**src/rtl/seg_port_pkg.sv**
```systemverilog
// Shared types and constants for the multiplexed 7-segment serial port transmitter.
package seg_port_pkg;

    typedef enum logic [2:0] {
        IDLE,
        SETUP,
        STROBE,
        HOLD,
        WAIT
    } state_t;

    localparam int unsigned STROBE_BIT = 2;
    localparam int unsigned IDX_W      = 2;
    localparam int unsigned DIGITS     = 4;

    // One display frame: four nibbles plus their decimal points.
    typedef struct packed {
        logic [3:0]  dp;
        logic [15:0] data;
    } disp_t;

    // gfedcba patterns for hex digits 0..F, active-high.
    localparam logic [6:0] HEX_SEG [16] = '{
        7'h3F, 7'h06, 7'h5B, 7'h4F, 7'h66, 7'h6D, 7'h7D, 7'h07,
        7'h7F, 7'h6F, 7'h77, 7'h7C, 7'h39, 7'h5E, 7'h79, 7'h71
    };

endpackage

```
**src/rtl/seg_port_tx_hex7seg.sv**
```systemverilog
// Combinational hex nibble to 7-segment pattern decoder with decimal point.
module hex7seg
    import seg_port_pkg::*;
(
    input  logic [3:0] nibble,
    input  logic       dp,
    output logic [7:0] pattern_c
);

    assign pattern_c = {dp, HEX_SEG[nibble]};

endmodule

```
**src/rtl/seg_port_tx.sv**
```systemverilog
// Scans four hex digits out to a latching segment driver: value/index, strobe, hold, wait per slot.
module seg_port_tx
    import seg_port_pkg::*;
#(
    parameter int unsigned DIGIT_PERIOD = 1000,
    parameter int unsigned SETUP_CYC    = 2,
    parameter int unsigned STROBE_CYC   = 2
) (
    input  logic        Clk,
    input  logic        Reset,
    input  logic        run_i,
    input  logic [15:0] data_i,
    input  logic [3:0]  dp_i,
    input  logic        load_i,
    output logic [7:0]  seg_val_o,
    output logic [7:0]  seg_sel_o,
    output logic        busy_o,
    output logic        frame_done_o
);

    localparam int unsigned CNT_W = (DIGIT_PERIOD > 1) ? $clog2(DIGIT_PERIOD) : 1;
    localparam logic [CNT_W-1:0] SETUP_LAST  = CNT_W'(SETUP_CYC - 1);
    localparam logic [CNT_W-1:0] STROBE_LAST = CNT_W'(SETUP_CYC + STROBE_CYC - 1);
    localparam logic [CNT_W-1:0] SLOT_LAST   = CNT_W'(DIGIT_PERIOD - 1);

    state_t           state, state_nxt;
    logic [CNT_W-1:0] cnt, cnt_nxt;
    logic [IDX_W-1:0] next_idx, next_idx_nxt, idx_nxt;
    disp_t            shadow, shadow_nxt, active, active_nxt, load_val;
    logic [7:0]       seg_sel_nxt, seg_val_nxt_c, pattern_c;
    logic             busy_nxt, frame_done_nxt;
    logic             setup_entry, slot_end;
    logic [3:0]       nibble;
    logic             dp_sel;

    assign load_val = {dp_i, data_i};

    // Next state, slot timing and frame data selection.
    always_comb begin
        state_nxt    = state;
        cnt_nxt      = cnt + CNT_W'(1);
        next_idx_nxt = next_idx;
        idx_nxt      = seg_sel_o[IDX_W-1:0];
        shadow_nxt   = shadow;
        active_nxt   = active;
        setup_entry  = 1'b0;
        slot_end     = (state != IDLE) && (cnt == SLOT_LAST);

        if (load_i) begin
            shadow_nxt = load_val;
        end

        unique case (state)
            IDLE: begin
                cnt_nxt = '0;
                if (run_i) begin
                    setup_entry = 1'b1;
                end
            end
            SETUP:  if (cnt == SETUP_LAST)  state_nxt = STROBE;
            STROBE: if (cnt == STROBE_LAST) state_nxt = HOLD;
            HOLD:   state_nxt = WAIT;
            WAIT:   state_nxt = WAIT;
            default: state_nxt = IDLE;
        endcase

        // A zero-length WAIT means the slot ends straight out of HOLD.
        if (slot_end) begin
            if (run_i) begin
                setup_entry = 1'b1;
            end else begin
                state_nxt = IDLE;
                cnt_nxt   = '0;
            end
        end

        if (setup_entry) begin
            state_nxt    = SETUP;
            cnt_nxt      = '0;
            idx_nxt      = next_idx;
            next_idx_nxt = next_idx + IDX_W'(1);
            if (next_idx == '0) begin
                active_nxt = load_i ? load_val : shadow;
            end
        end

        seg_sel_nxt                 = '0;
        seg_sel_nxt[IDX_W-1:0]      = idx_nxt;
        seg_sel_nxt[STROBE_BIT]     = (state_nxt == STROBE);
        busy_nxt                    = (state_nxt != IDLE);
        frame_done_nxt              = (state_nxt != IDLE) && (cnt_nxt == SLOT_LAST)
                                      && (idx_nxt == IDX_W'(DIGITS - 1));
    end

    assign nibble = active_nxt.data[{idx_nxt, 2'b00} +: 4];
    assign dp_sel = active_nxt.dp[idx_nxt];

    hex7seg u_hex7seg (
        .nibble    (nibble),
        .dp        (dp_sel),
        .pattern_c (pattern_c)
    );

    // Segment value changes only when a new slot begins.
    assign seg_val_nxt_c = setup_entry ? pattern_c : seg_val_o;

    always_ff @(posedge Clk) begin
        if (Reset) begin
            state        <= IDLE;
            cnt          <= '0;
            next_idx     <= '0;
            shadow       <= '0;
            active       <= '0;
            seg_val_o    <= '0;
            seg_sel_o    <= '0;
            busy_o       <= 1'b0;
            frame_done_o <= 1'b0;
        end else begin
            state        <= state_nxt;
            cnt          <= cnt_nxt;
            next_idx     <= next_idx_nxt;
            shadow       <= shadow_nxt;
            active       <= active_nxt;
            seg_val_o    <= seg_val_nxt_c;
            seg_sel_o    <= seg_sel_nxt;
            busy_o       <= busy_nxt;
            frame_done_o <= frame_done_nxt;
        end
    end

endmodule

```
**config.mk**
```make
export PLATFORM = ihp-sg13g2
export DESIGN_NAME = seg_port_tx
export DESIGN_NICKNAME = d
export VERILOG_FILES = /design/src/rtl/seg_port_pkg.sv /design/src/rtl/seg_port_tx_hex7seg.sv /design/src/rtl/seg_port_tx.sv
export SDC_FILE = /design/constraint.sdc
export NUM_CORES = 1
export LEC_CHECK = 0
export ABC_CLOCK_PERIOD_IN_PS = 1900
export BUFFER_PORTS_ARGS = -buffer_cell sg13g2_buf_2
export CORE_MARGIN = 35
export CORE_UTILIZATION = 31
export CTS_CLUSTER_SIZE = 5
export DETAILED_ROUTE_END_ITERATION = 10
export REMOVE_ABC_BUFFERS = 1
export SLEW_MARGIN = 20
export SYNTH_ARGS = -nofsm -noshare
export SYNTH_HDL_FRONTEND = slang
export SYNTH_HIERARCHICAL = 1
export SYNTH_SLANG_ARGS = --single-unit
```
**constraint.sdc**
```tcl
create_clock -name Clk -period 1.9 [get_ports Clk]
set_clock_uncertainty 0.2 [all_clocks]
set_input_delay 0.38 -clock Clk [delete_from_list [all_inputs] [get_ports Clk]]
set_output_delay 0.38 -clock Clk [all_outputs]
set_load 0.03 [all_outputs]
```
==> results of run 1 <==
-- per-stage QoR --
stage / instance area (sq um) / setup TNS [ns]
after CTS: 8410 / -0.710
after global routing: 8500 / -1.67
after floorplan: 6480 / -4.97
after detailed placement: 7490 / -1.53
final: 8500 / -1.03
after global placement: 7490 / -0.879
-- area by class of cell --
| cell class | instances | area share |
|---|---|---|
| tie cells | 73 | 0.0623 |
| clock inverters | 12 | 0.00769 |
| inverters | 10 | 0.00705 |
| clock buffers | 17 | 0.0882 |
| repair buffers | 134 | 0.136 |
| multi-input cells | 216 | 0.307 |
| flip-flops and latches | 68 | 0.392 |
-- synthesized netlist by cell type (all sizes together) (2+ instances only) --
| library cell | n | area, sq um |
|---|---|---|
| a21o | 2 | 25.4 |
| a21oi | 15 | 142 |
| a221oi | 4 | 58.1 |
| a22oi | 3 | 32.5 |
| and2 | 2 | 20.0 |
| and3 | 3 | 38.1 |
| and4 | 3 | 43.5 |
| buf | 22 | 252 |
| dfrbpq | 68 | 3330 |
| inv | 10 | 54.4 |
| mux2 | 42 | 762 |
| mux4 | 5 | 191 |
| nand2 | 24 | 174 |
| nand2b | 3 | 27.2 |
| nand3 | 6 | 54.4 |
| nand4 | 3 | 32.7 |
| nor2 | 19 | 138 |
| nor2b | 50 | 454 |
| nor3 | 11 | 107 |
| o21ai | 6 | 54.4 |
| xnor2 | 6 | 87.1 |
| xor2 | 6 | 87.1 |
-- cell families after synthesis --
kind of cell    count (synthesis)
simple gates                  127
compound gates                 30
flops                          68
xor+xnor                       12
mux                            47
other cells                     2
buf+inv                        32
-- worst max-delay path, cell delays in order, from the launching register on --
cell,delay (ns)
dfrbpq_1,0.18
and3_1,0.13
and4_1,0.20
o21ai_1,0.11
buf_2,0.10
buf_8,0.08
mux2_1,0.13
mux4_1,0.29
xnor2_1,0.13
nor3_1,0.16
a221oi_1,0.09
nand2_1,0.08
a21oi_2,0.06
-- state kept, by name (all words and copies together), names as in the netlist --
signal / count
active: 20
busy_o: 1
cnt: 10
frame_done_o: 1
next_idx: 2
seg_sel_o: 3
seg_val_o: 8
shadow: 20
state: 3
-- final timing paths --
check        slack (ns)                       from                   endpoint
min                0.09                      Reset       active[3]$_SDFF_PP0_
max               -0.18          cnt[5]$_SDFF_PP0_  seg_val_o[3]$_SDFFE_PP0P_
min reg2reg        0.10  seg_val_o[5]$_SDFFE_PP0P_  seg_val_o[5]$_SDFFE_PP0P_
max reg2reg       -0.18          cnt[5]$_SDFF_PP0_  seg_val_o[3]$_SDFFE_PP0P_
-- timing repair --
item                       CTS  global route
setup endpoints to repair    7             7
hold buffers                 0             0
resized for setup            7            11
setup buffers                9             5
pin swaps                    1             4
-- report_power, final --
part	internal, mW	switching, mW	total (mW)
clock network	1.28	0.522	1.80
logic	0.286	0.260	0.546
registers	2.05	0.0210	2.07
total	3.61	0.803	4.41
-- routing by layer --
layer,up-vias,share of wire,wire length [um]
Metal1,1479,-,-
Metal2,1183,0.55,6570
Metal4,0,0.017,202
Metal3,46,0.43,5100
Metal5,-,0,0
==> metrics, run 1 <==
drt total wl=approximately 12000 um; commonest non-fill, non-tap cell in the layout=buf_1; die area=about 0.045 sq mm; via count=between 2000 and 3000; Root Buffer=buf_8; Crit Path Category=reg -> reg; main combinational cell family by area after synthesis=simple AND/OR/NAND/NOR gates; number of synthesized register bits=68; Slew Limit Fails=0; Buffers on Ports=36; Setup crit start kind=flip-flop; drt drc=0; filler-free cell count of the finished design=530; xor/xnor share of the synthesized area=0.0280; WL/cell=roughly 22 um; most frequent cells in the layout=86 x buf_1, 68 x dfrbpq_1, 68 x tiehi; Avg Cell Area, Syn=slightly below 20 sq um; min cycle time layout=slightly above 2 ns; RSZ-0062 raised after global routing=true; Max Freq=between 400 and 500 MHz; Metal3 Use GR=0.0566; # IOs=42; Post-Syn Instances=between 300 and 400; share of layout cells above drive strength 1=0.151; worst-skew pair later-pin latency=just under 0.3 ns; htree depth=4; CORE AREA=0.0192 sq mm; Crit Path Max Fanout=5; status=complete, but fails checks; slew margin rel.=0.923; # fillers=1160; grt ovf=0; static leakage=between 700 and 800 nW; initial antenna violation count=0; Primary FF master, synth=dfrbpq_1; Antenna Nets Post-Route=0; mux share of post-synthesis cell area=0.153; Worst Reg2Reg Path Length in Cells=12; worst path required time=approximately 1.9 ns; Max rail drop VDD=approximately 15 mV; max-cap viol count=0; row count=36; maximum root-to-sink buffer count=2; worst-margin pin slew=around 0.19 ns; Metal4 GRT Util=0; final critical-path share of the clock period=1.09; via-per-instance ratio=5.11; final setup fails=7; iteration count of the initial detailed-routing pass=4; CTS tree=done; GR Metal2 Demand/Resource=0.0902; HP Class=in -> reg; area of the multi-input gates=roughly 0.0026 sq mm; Sequential Area=0.00333 sq mm; Starting Density=0.324; failing checks=max-fanout violations, negative setup slack; Ys Warns=4; Synth Cell Area=just over 0.006 sq mm; total CTS buffers=17; DRT iter0 DRCs=about 110; simple-gate share of the synthesized area=0.180; synth unique cells=35; Worst Setup End Kind=flip-flop; final core occ=0.443; die width=approximately 210 um; first-pass GRT wire length=approximately 18000 um; n_taps=0; max-fanout violation count=1; Fin. Hold Viols=0; largest net degree at the start of global routing=17; DP Wirelength=a little over 9000 um; # diodes=0; CP arrival=about 2 ns; number of clock sinks=approximately 70; Worst Setup Slack, final=-0.176 ns; GR Util All Layers=0.0359; final net count=around 540; Pwr Density=a little over 500 mW/mm^2; area grow syn2layout=36.8%; GRT Max-Usage Layer=Metal2; clk slew on worst S/H paths=about 0.03 ns; post-synthesis compound-gate area fraction=0.0502; Place WS=-0.275 ns; die height=around 210 um; Power, Total=between 4 and 5 mW; vias in the first global route=about 2800; Placed Cells=487; register area share after synthesis=0.536; Hold Path Stages=2; WHS=between 0.08 and 0.09 ns; Final Wtd Congestion=between 0.4 and 0.5
No activity file was read; power rests on OpenSTA's default activity.
==> run 2: changes to the inputs <==
Settings changed: SYNTH_HIERARCHICAL 1 to not set.
==> metrics, run 2 <==
status=complete, but fails checks (unchanged); failing checks=max-fanout violations, negative setup slack (unchanged); HP Class=reg -> reg (was in -> reg); Worst Reg2Reg Path Length in Cells=11 (was 12); Sw Share=0.181 (was 0.182); via-per-instance ratio=5.21 (was 5.11); maximum root-to-sink buffer count=2 (unchanged); total CTS buffers=17 (unchanged); DP Wirelength=8740 um (was 9190 um); synth unique cells=32 (was 35); Setup crit start kind=flip-flop (unchanged); Buffers on Ports=36 (unchanged); final critical-path share of the clock period=1.08 (was 1.09); Max Freq=485 MHz (was 482 MHz); Worst Setup Slack, final=-0.161 ns (was -0.176 ns); clock power share=0.409 (was 0.407); Primary FF master, synth=dfrbpq_1 (unchanged); Critical Path Start=cnt[3]$_SDFF_PP0_ (was cnt[5]$_SDFF_PP0_); CTS tree=done (unchanged); clk slew on worst S/H paths=0.03 ns (about the same); via count=2624 (was 2708); Critical R2R Capture=seg_val_o[5]$_SDFFE_PP0P_ (was seg_val_o[3]$_SDFFE_PP0P_); row count=36 (unchanged); register area share after synthesis=0.550 (was 0.536); combinational power share=0.115 (was 0.124); Slew Limit Fails=0 (unchanged); DRT iter0 DRCs=90 (was 107); worst path required time=1.88 ns (was 1.87 ns); Metal4 WL=206 um (was 202 um); die height=210 um (was 212 um); final instance area=0.00821 sq mm (was 0.00850 sq mm); # diodes=0 (unchanged); Fin. Hold Viols=0 (unchanged); Starting Density=0.319 (was 0.324); min cycle time layout=2.06 ns (was 2.08 ns); Seq pwr share=0.475 (was 0.469); Metal3 routed WL=5190 um (was 5100 um); area grow syn2layout=35.6% (was 36.8%); initial antenna violation count=0 (unchanged); # IOs=42 (unchanged); Post-Syn Instances=318 (unchanged); Final Wtd Congestion=0.492 (was 0.478); CP max stage cell=mux4_1 (unchanged); CP endpoint=seg_val_o[5]$_SDFFE_PP0P_ (was seg_val_o[3]$_SDFFE_PP0P_); max-fanout violation count=1 (unchanged); final net count=518 (was 544); switching power total=0.797 mW (was 0.803 mW); drt drc=0 (unchanged); synth cell count leaders=68 x dfrbpq_1, 44 x nor2b_1, 35 x nor2_1, 30 x mux2_1, 18 x buf_1 (was 68 x dfrbpq_1, 50 x nor2b_1, 42 x mux2_1, 24 x nand2_1, 19 x nor2_1); number of synthesized register bits=68 (unchanged); Avg Cell Area, Syn=19.0 sq um (was 19.5 sq um); dpl cell area=0.00722 sq mm (was 0.00749 sq mm); Reg2Reg Setup Slack=-0.16 ns (was -0.18 ns); slew margin rel.=0.908 (was 0.923); crit path cell chain=nand3b_1 -> or4_1 -> a21oi_2 -> buf_8 -> mux2_1 -> mux4_1 -> buf_1 -> nor2_2 -> o21ai_1 -> a221oi_1 -> a21o_1 (was and3_1 -> and4_1 -> o21ai_1 -> buf_2 -> buf_8 -> mux2_1 -> mux4_1 -> xnor2_1 -> nor3_1 -> a221oi_1 -> nand2_1 -> a21oi_2); # fillers=1132 (was 1160); worst-skew pair later-pin latency=0.29 ns (about the same); Max rail drop VDD=6.25 mV (was 14.9 mV); RR Startpoint=cnt[3]$_SDFF_PP0_ (was cnt[5]$_SDFF_PP0_); Crit Path Max Fanout=6 (was 5); Crit Path Category=reg -> reg (unchanged); commonest non-fill, non-tap cell in the layout=tiehi (was buf_1); critical path depth=11 (was 12); final setup fails=7 (unchanged); WHS=0.0910 ns (was 0.0861 ns); crit-path leading delay family=compound AO/OA/AOI/OAI gates (was simple AND/OR/NAND/NOR gates); Antenna Nets Post-Route=0 (unchanged); WL/cell=22.7 um (was 22.4 um); most frequent cells in the layout=68 x tiehi, 67 x dfrbpq_1, 61 x buf_1 (was 86 x buf_1, 68 x dfrbpq_1, 68 x tiehi); top cell type's share of synthesized area=0.550 (was 0.536); Worst Setup End Kind=flip-flop (unchanged); GR Util All Layers=0.0355 (was 0.0359); CORE AREA=0.0190 sq mm (was 0.0192 sq mm); Buffers & Inverters on Critical Path=2 (unchanged); worst-margin pin slew=0.231 ns (was 0.192 ns); top cells by area, synth=dfrbpq_1 55%, mux2_1 9.0%, nor2b_1 6.6% (was dfrbpq_1 54%, mux2_1 12%, nor2b_1 7.3%); static leakage=729 nW (was 720 nW); max-cap viol count=0 (unchanged); hold_sp=seg_val_o[7]$_SDFFE_PP0P_ (was Reset); die area=0.0440 sq mm (was 0.0448 sq mm); uppermost layer routed=Metal4 (unchanged); Worst path max stage delay=0.26 ns (was 0.29 ns); iteration count of the initial detailed-routing pass=4 (unchanged); Pwr Density=536 mW/mm^2 (was 519 mW/mm^2); die width=210 um (was 212 um); share of layout cells above drive strength 1=0.151 (about the same); number of clock sinks=68 (unchanged); CP arrival=2.04 ns (about the same); vias in the first global route=2781 (was 2835); top-count cell post-synth=dfrbpq_1 (unchanged); Place WS=-0.335 ns (was -0.275 ns); Root Buffer=buf_8 (unchanged); Regs by FF count=active: 20 flops, shadow: 20 flops, cnt: 10 flops (unchanged); n_taps=0 (unchanged); drt total wl=11400 um (was 11900 um); Synth Cell Area=0.00605 sq mm (was 0.00621 sq mm); Yosys top cell by area=dfrbpq_1 (unchanged); internal power=3.60 mW (was 3.61 mW); grt ovf=0 (unchanged); Ys Warns=1 (was 4); first-pass GRT wire length=17600 um (was 18300 um); largest net degree at the start of global routing=17 (unchanged); RSZ-0062 raised after global routing=true (unchanged); Metal2 WL=6030 um (was 6570 um); htree depth=4 (unchanged)
## run 2: final cells by class
| class | instances | area [sq um] | share of cell area |
|---|---|---|---|
| Sequential cell | 68 | 3330 | 0.406 |
| Timing Repair Buffer | 109 | 994 | 0.121 |
| Multi-Input combinational cell | 219 | 2500 | 0.305 |
| Clock buffer | 17 | 749 | 0.0913 |
| Tie cell | 73 | 530 | 0.0645 |
| Clock inverter | 12 | 65.3 | 0.00796 |
| Inverter | 6 | 34.5 | 0.00420 |
## run 2: what timing repair did
item / 4_1_cts / 5_1_grt
pin swaps: 9 / 2
setup buffers: 6 / 5
setup endpoints to repair: 7 / 8
gates resized for setup: 13 / 8
hold buffers: 0 / 0
## run 2: worst min path at each step
stage                     depth (start not counted)                        end  slack [ns]
after floorplan                                   2      active[10]$_SDFF_PP0_        0.09
after global placement                            2  seg_val_o[7]$_SDFFE_PP0P_        0.08
after detailed placement                          2  seg_val_o[7]$_SDFFE_PP0P_        0.08
after CTS                                         2  seg_val_o[7]$_SDFFE_PP0P_        0.09
after global routing                              2       shadow[9]$_SDFF_PP0_        0.10
final                                             2  seg_val_o[7]$_SDFFE_PP0P_        0.09
## run 2: cell families (layout without fill, tap and decap cells)
group,count (synthesis),in the layout,synth area share
AOI/OAI and AO/OA,39,39,0.0680
xor gates and xnor gates,12,12,0.0288
buffers and inverters,29,144,0.0387
and+or+nand+nor,133,133,0.191
muxes,35,35,0.121
DFF,68,68,0.550
other,2,73,0.00240
## run 2: power by group through the flow
stage,clock network (mW),registers [mW],logic (mW)
after CTS,1.83,2.09,0.487
after detailed placement,0,2.11,0.459
after global routing,1.89,2.10,0.558
final,1.80,2.09,0.508
after floorplan,0,2.13,0.270
after global placement,0,2.11,0.450
## run 2: per-stage QoR
stage / power [mW] / TNS, ns / utilization / std cells
after floorplan: 2.40 / -2.15 / - / 366
after global placement: 2.56 / -2.09 / 0.380 / 464
after detailed placement: 2.57 / -2.27 / 0.380 / 464
after CTS: 4.41 / -0.666 / 0.428 / 499
after global routing: 4.55 / -1.81 / 0.432 / 504
final: 4.40 / -0.849 / 0.432 / 504
## run 2: layer usage
layer | GRT usage | vias to the layer above
Metal1 | - | 1427
Metal2 | 0.0863 | 1166
Metal3 | 0.0583 | 31
Metal4 | 0 | 0
Metal5 | 0 | -
## run 2: worst min-delay path, stage by stage, from the launching register on
cell and delay, ns:
dfrbpq_1 0.17, nand2_1 0.03, a21oi_1 0.05
==> run 3: changes to the inputs <==
Settings changed: TNS_END_PERCENT set to 20.
==> metrics, run 3 (synthesis results as in run 2) <==
slew margin rel.=0.908 (about the same); Max Freq=495 MHz (was 485 MHz); Critical Path Start=cnt[3]$_SDFF_PP0_ (unchanged); Sw Share=0.180 (was 0.181); failing checks=max-fanout violations, negative setup slack (unchanged); largest net degree at the start of global routing=17 (unchanged); vias in the first global route=2774 (was 2781); n_taps=0 (unchanged); final critical-path share of the clock period=1.06 (was 1.08); initial antenna violation count=0 (unchanged); Hold Path Stages=2 (unchanged); Crit Path Category=reg -> reg (unchanged); Crit Path Max Fanout=8 (was 6); CTS tree=done (unchanged); CP endpoint=seg_val_o[1]$_SDFFE_PP0P_ (was seg_val_o[5]$_SDFFE_PP0P_); via-per-instance ratio=5.19 (was 5.21); Setup crit start kind=flip-flop (unchanged); Fin. Hold Viols=0 (unchanged); die area=0.0440 sq mm (unchanged); Root Buffer=buf_8 (unchanged); Pwr Density=538 mW/mm^2 (was 536 mW/mm^2); Buffers on Ports=36 (unchanged); final setup fails=7 (unchanged); DRT iter0 DRCs=88 (was 90); switching power total=0.786 mW (was 0.797 mW); Metal4 WL=112 um (was 206 um); HP Class=reg -> reg (unchanged); Place WS=-0.335 ns (unchanged); worst-skew pair later-pin latency=0.29 ns (about the same); Worst Setup End Kind=flip-flop (unchanged); WL/cell=22.6 um (was 22.7 um); Antenna Nets Post-Route=0 (unchanged); Post-CTS Hold Fix Bufs=0 (unchanged); status=complete, but fails checks (unchanged); Worst Reg2Reg Path Length in Cells=11 (unchanged); number of clock sinks=68 (unchanged); hold_sp=seg_val_o[7]$_SDFFE_PP0P_ (unchanged); total CTS buffers=17 (unchanged); Slew Limit Fails=0 (unchanged); maximum root-to-sink buffer count=2 (unchanged); final core occ=0.428 (was 0.432); filler-free cell count of the finished design=499 (was 504); clock power share=0.411 (was 0.409); RR Startpoint=cnt[3]$_SDFF_PP0_ (unchanged); # diodes=0 (unchanged); max-cap viol count=0 (unchanged); internal power=3.59 mW (was 3.60 mW); max-fanout violation count=1 (unchanged); CORE AREA=0.0190 sq mm (unchanged); RSZ-0062 raised after global routing=true (unchanged); drt drc=0 (unchanged); # IOs=42 (unchanged); share of layout cells above drive strength 1=0.138 (was 0.151); CP arrival=2.00 ns (was 2.04 ns); Final TNS setup=-0.722 ns (was -0.849 ns); final net count=513 (was 518); worst-margin pin slew=0.230 ns (was 0.231 ns); min cycle time layout=2.02 ns (was 2.06 ns); GR Util All Layers=0.0353 (was 0.0355); Seq pwr share=0.478 (was 0.475); DP Wirelength=8740 um (unchanged); Final Wtd Congestion=0.492 (unchanged); drt total wl=11300 um (was 11400 um); die width=210 um (unchanged); Critical R2R Capture=seg_val_o[1]$_SDFFE_PP0P_ (was seg_val_o[5]$_SDFFE_PP0P_); Metal3 routed WL=5140 um (was 5190 um); Placed Cells=464 (unchanged); Regs by FF count=active: 20 flops, shadow: 20 flops, cnt: 10 flops (unchanged); htree depth=4 (unchanged); static leakage=733 nW (was 729 nW); most frequent cells in the layout=68 x dfrbpq_1, 68 x tiehi, 57 x buf_1 (was 68 x tiehi, 67 x dfrbpq_1, 61 x buf_1); row count=36 (unchanged); combinational power share=0.111 (was 0.115); clk slew on worst S/H paths=0.03 ns (about the same); Reg2Reg Setup Slack=-0.12 ns (was -0.16 ns); die height=210 um (unchanged); iteration count of the initial detailed-routing pass=4 (unchanged); Max rail drop VDD=6.27 mV (was 6.25 mV); area grow syn2layout=34.4% (was 35.6%); worst path required time=1.88 ns (about the same); grt ovf=0 (unchanged); Starting Density=0.319 (unchanged); Power, Total=4.38 mW (was 4.40 mW); Worst Setup Slack, final=-0.119 ns (was -0.161 ns); first-pass GRT wire length=17600 um (about the same); via count=2589 (was 2624); Metal2 WL=6010 um (was 6030 um)
==> run 3: metal layers <==
layer | vias up | part of all wire | global-route usage
Metal5 | - | 0.0012 | 0
Metal2 | 1136 | 0.53 | 0.0859
Metal1 | 1415 | - | -
Metal3 | 36 | 0.46 | 0.0582
Metal4 | 2 | 0.0099 | 0
==> run 3: timing repair <==
| action | 4_1_cts | 5_1_grt |
|---|---|---|
| setup buffers | 6 | 0 |
| resized for setup | 9 | 4 |
| setup endpoints to repair | 7 | 8 |
| pin swaps | 5 | 2 |
==> run 3: worst min-delay path by stage <==
stage	endpoint	slack, ns
2_1_floorplan	active[10]$_SDFF_PP0_	0.09
3_3_place_gp	seg_val_o[7]$_SDFFE_PP0P_	0.08
3_5_place_dp	seg_val_o[7]$_SDFFE_PP0P_	0.08
4_1_cts	seg_val_o[7]$_SDFFE_PP0P_	0.09
5_1_grt	shadow[9]$_SDFF_PP0_	0.10
6_report	seg_val_o[7]$_SDFFE_PP0P_	0.09
==> run 3: power by group through the flow <==
stage	registers (mW)	logic, mW	clock network (mW)
after global routing	2.10	0.539	1.89
after CTS	2.09	0.484	1.83
final	2.09	0.488	1.80
after global placement	2.11	0.450	0
after detailed placement	2.11	0.459	0
after floorplan	2.13	0.270	0
==> run 3: through the flow <==
| stage | cell area, sq um | hold slack, ns |
|---|---|---|
| 2_1_floorplan | 6370 | 0.0890 |
| 3_3_place_gp | 7220 | 0.0823 |
| 3_5_place_dp | 7220 | 0.0845 |
| 4_1_cts | 8120 | 0.0920 |
| 5_1_grt | 8140 | 0.102 |
| 6_report | 8140 | 0.0910 |
==> run 3: layout make-up <==
type	count	area (sq um)
inverters	6	32.7
multi-input cells	219	2490
tie cells	73	530
clock inverters	12	65.3
repair buffers	104	942
clock buffers	17	749
flip-flops and latches	68	3330
fillers	1133	10900
==> run 3: critical path, stage by stage, from the launching register on <==
cell,delay (ns)
dfrbpq_1,0.17
nand3b_1,0.16
or4_1,0.22
a21oi_2,0.13
buf_8,0.12
mux2_1,0.17
mux4_1,0.24
buf_8,0.11
nand2b_1,0.06
o21ai_1,0.07
a221oi_1,0.15
a21o_1,0.10
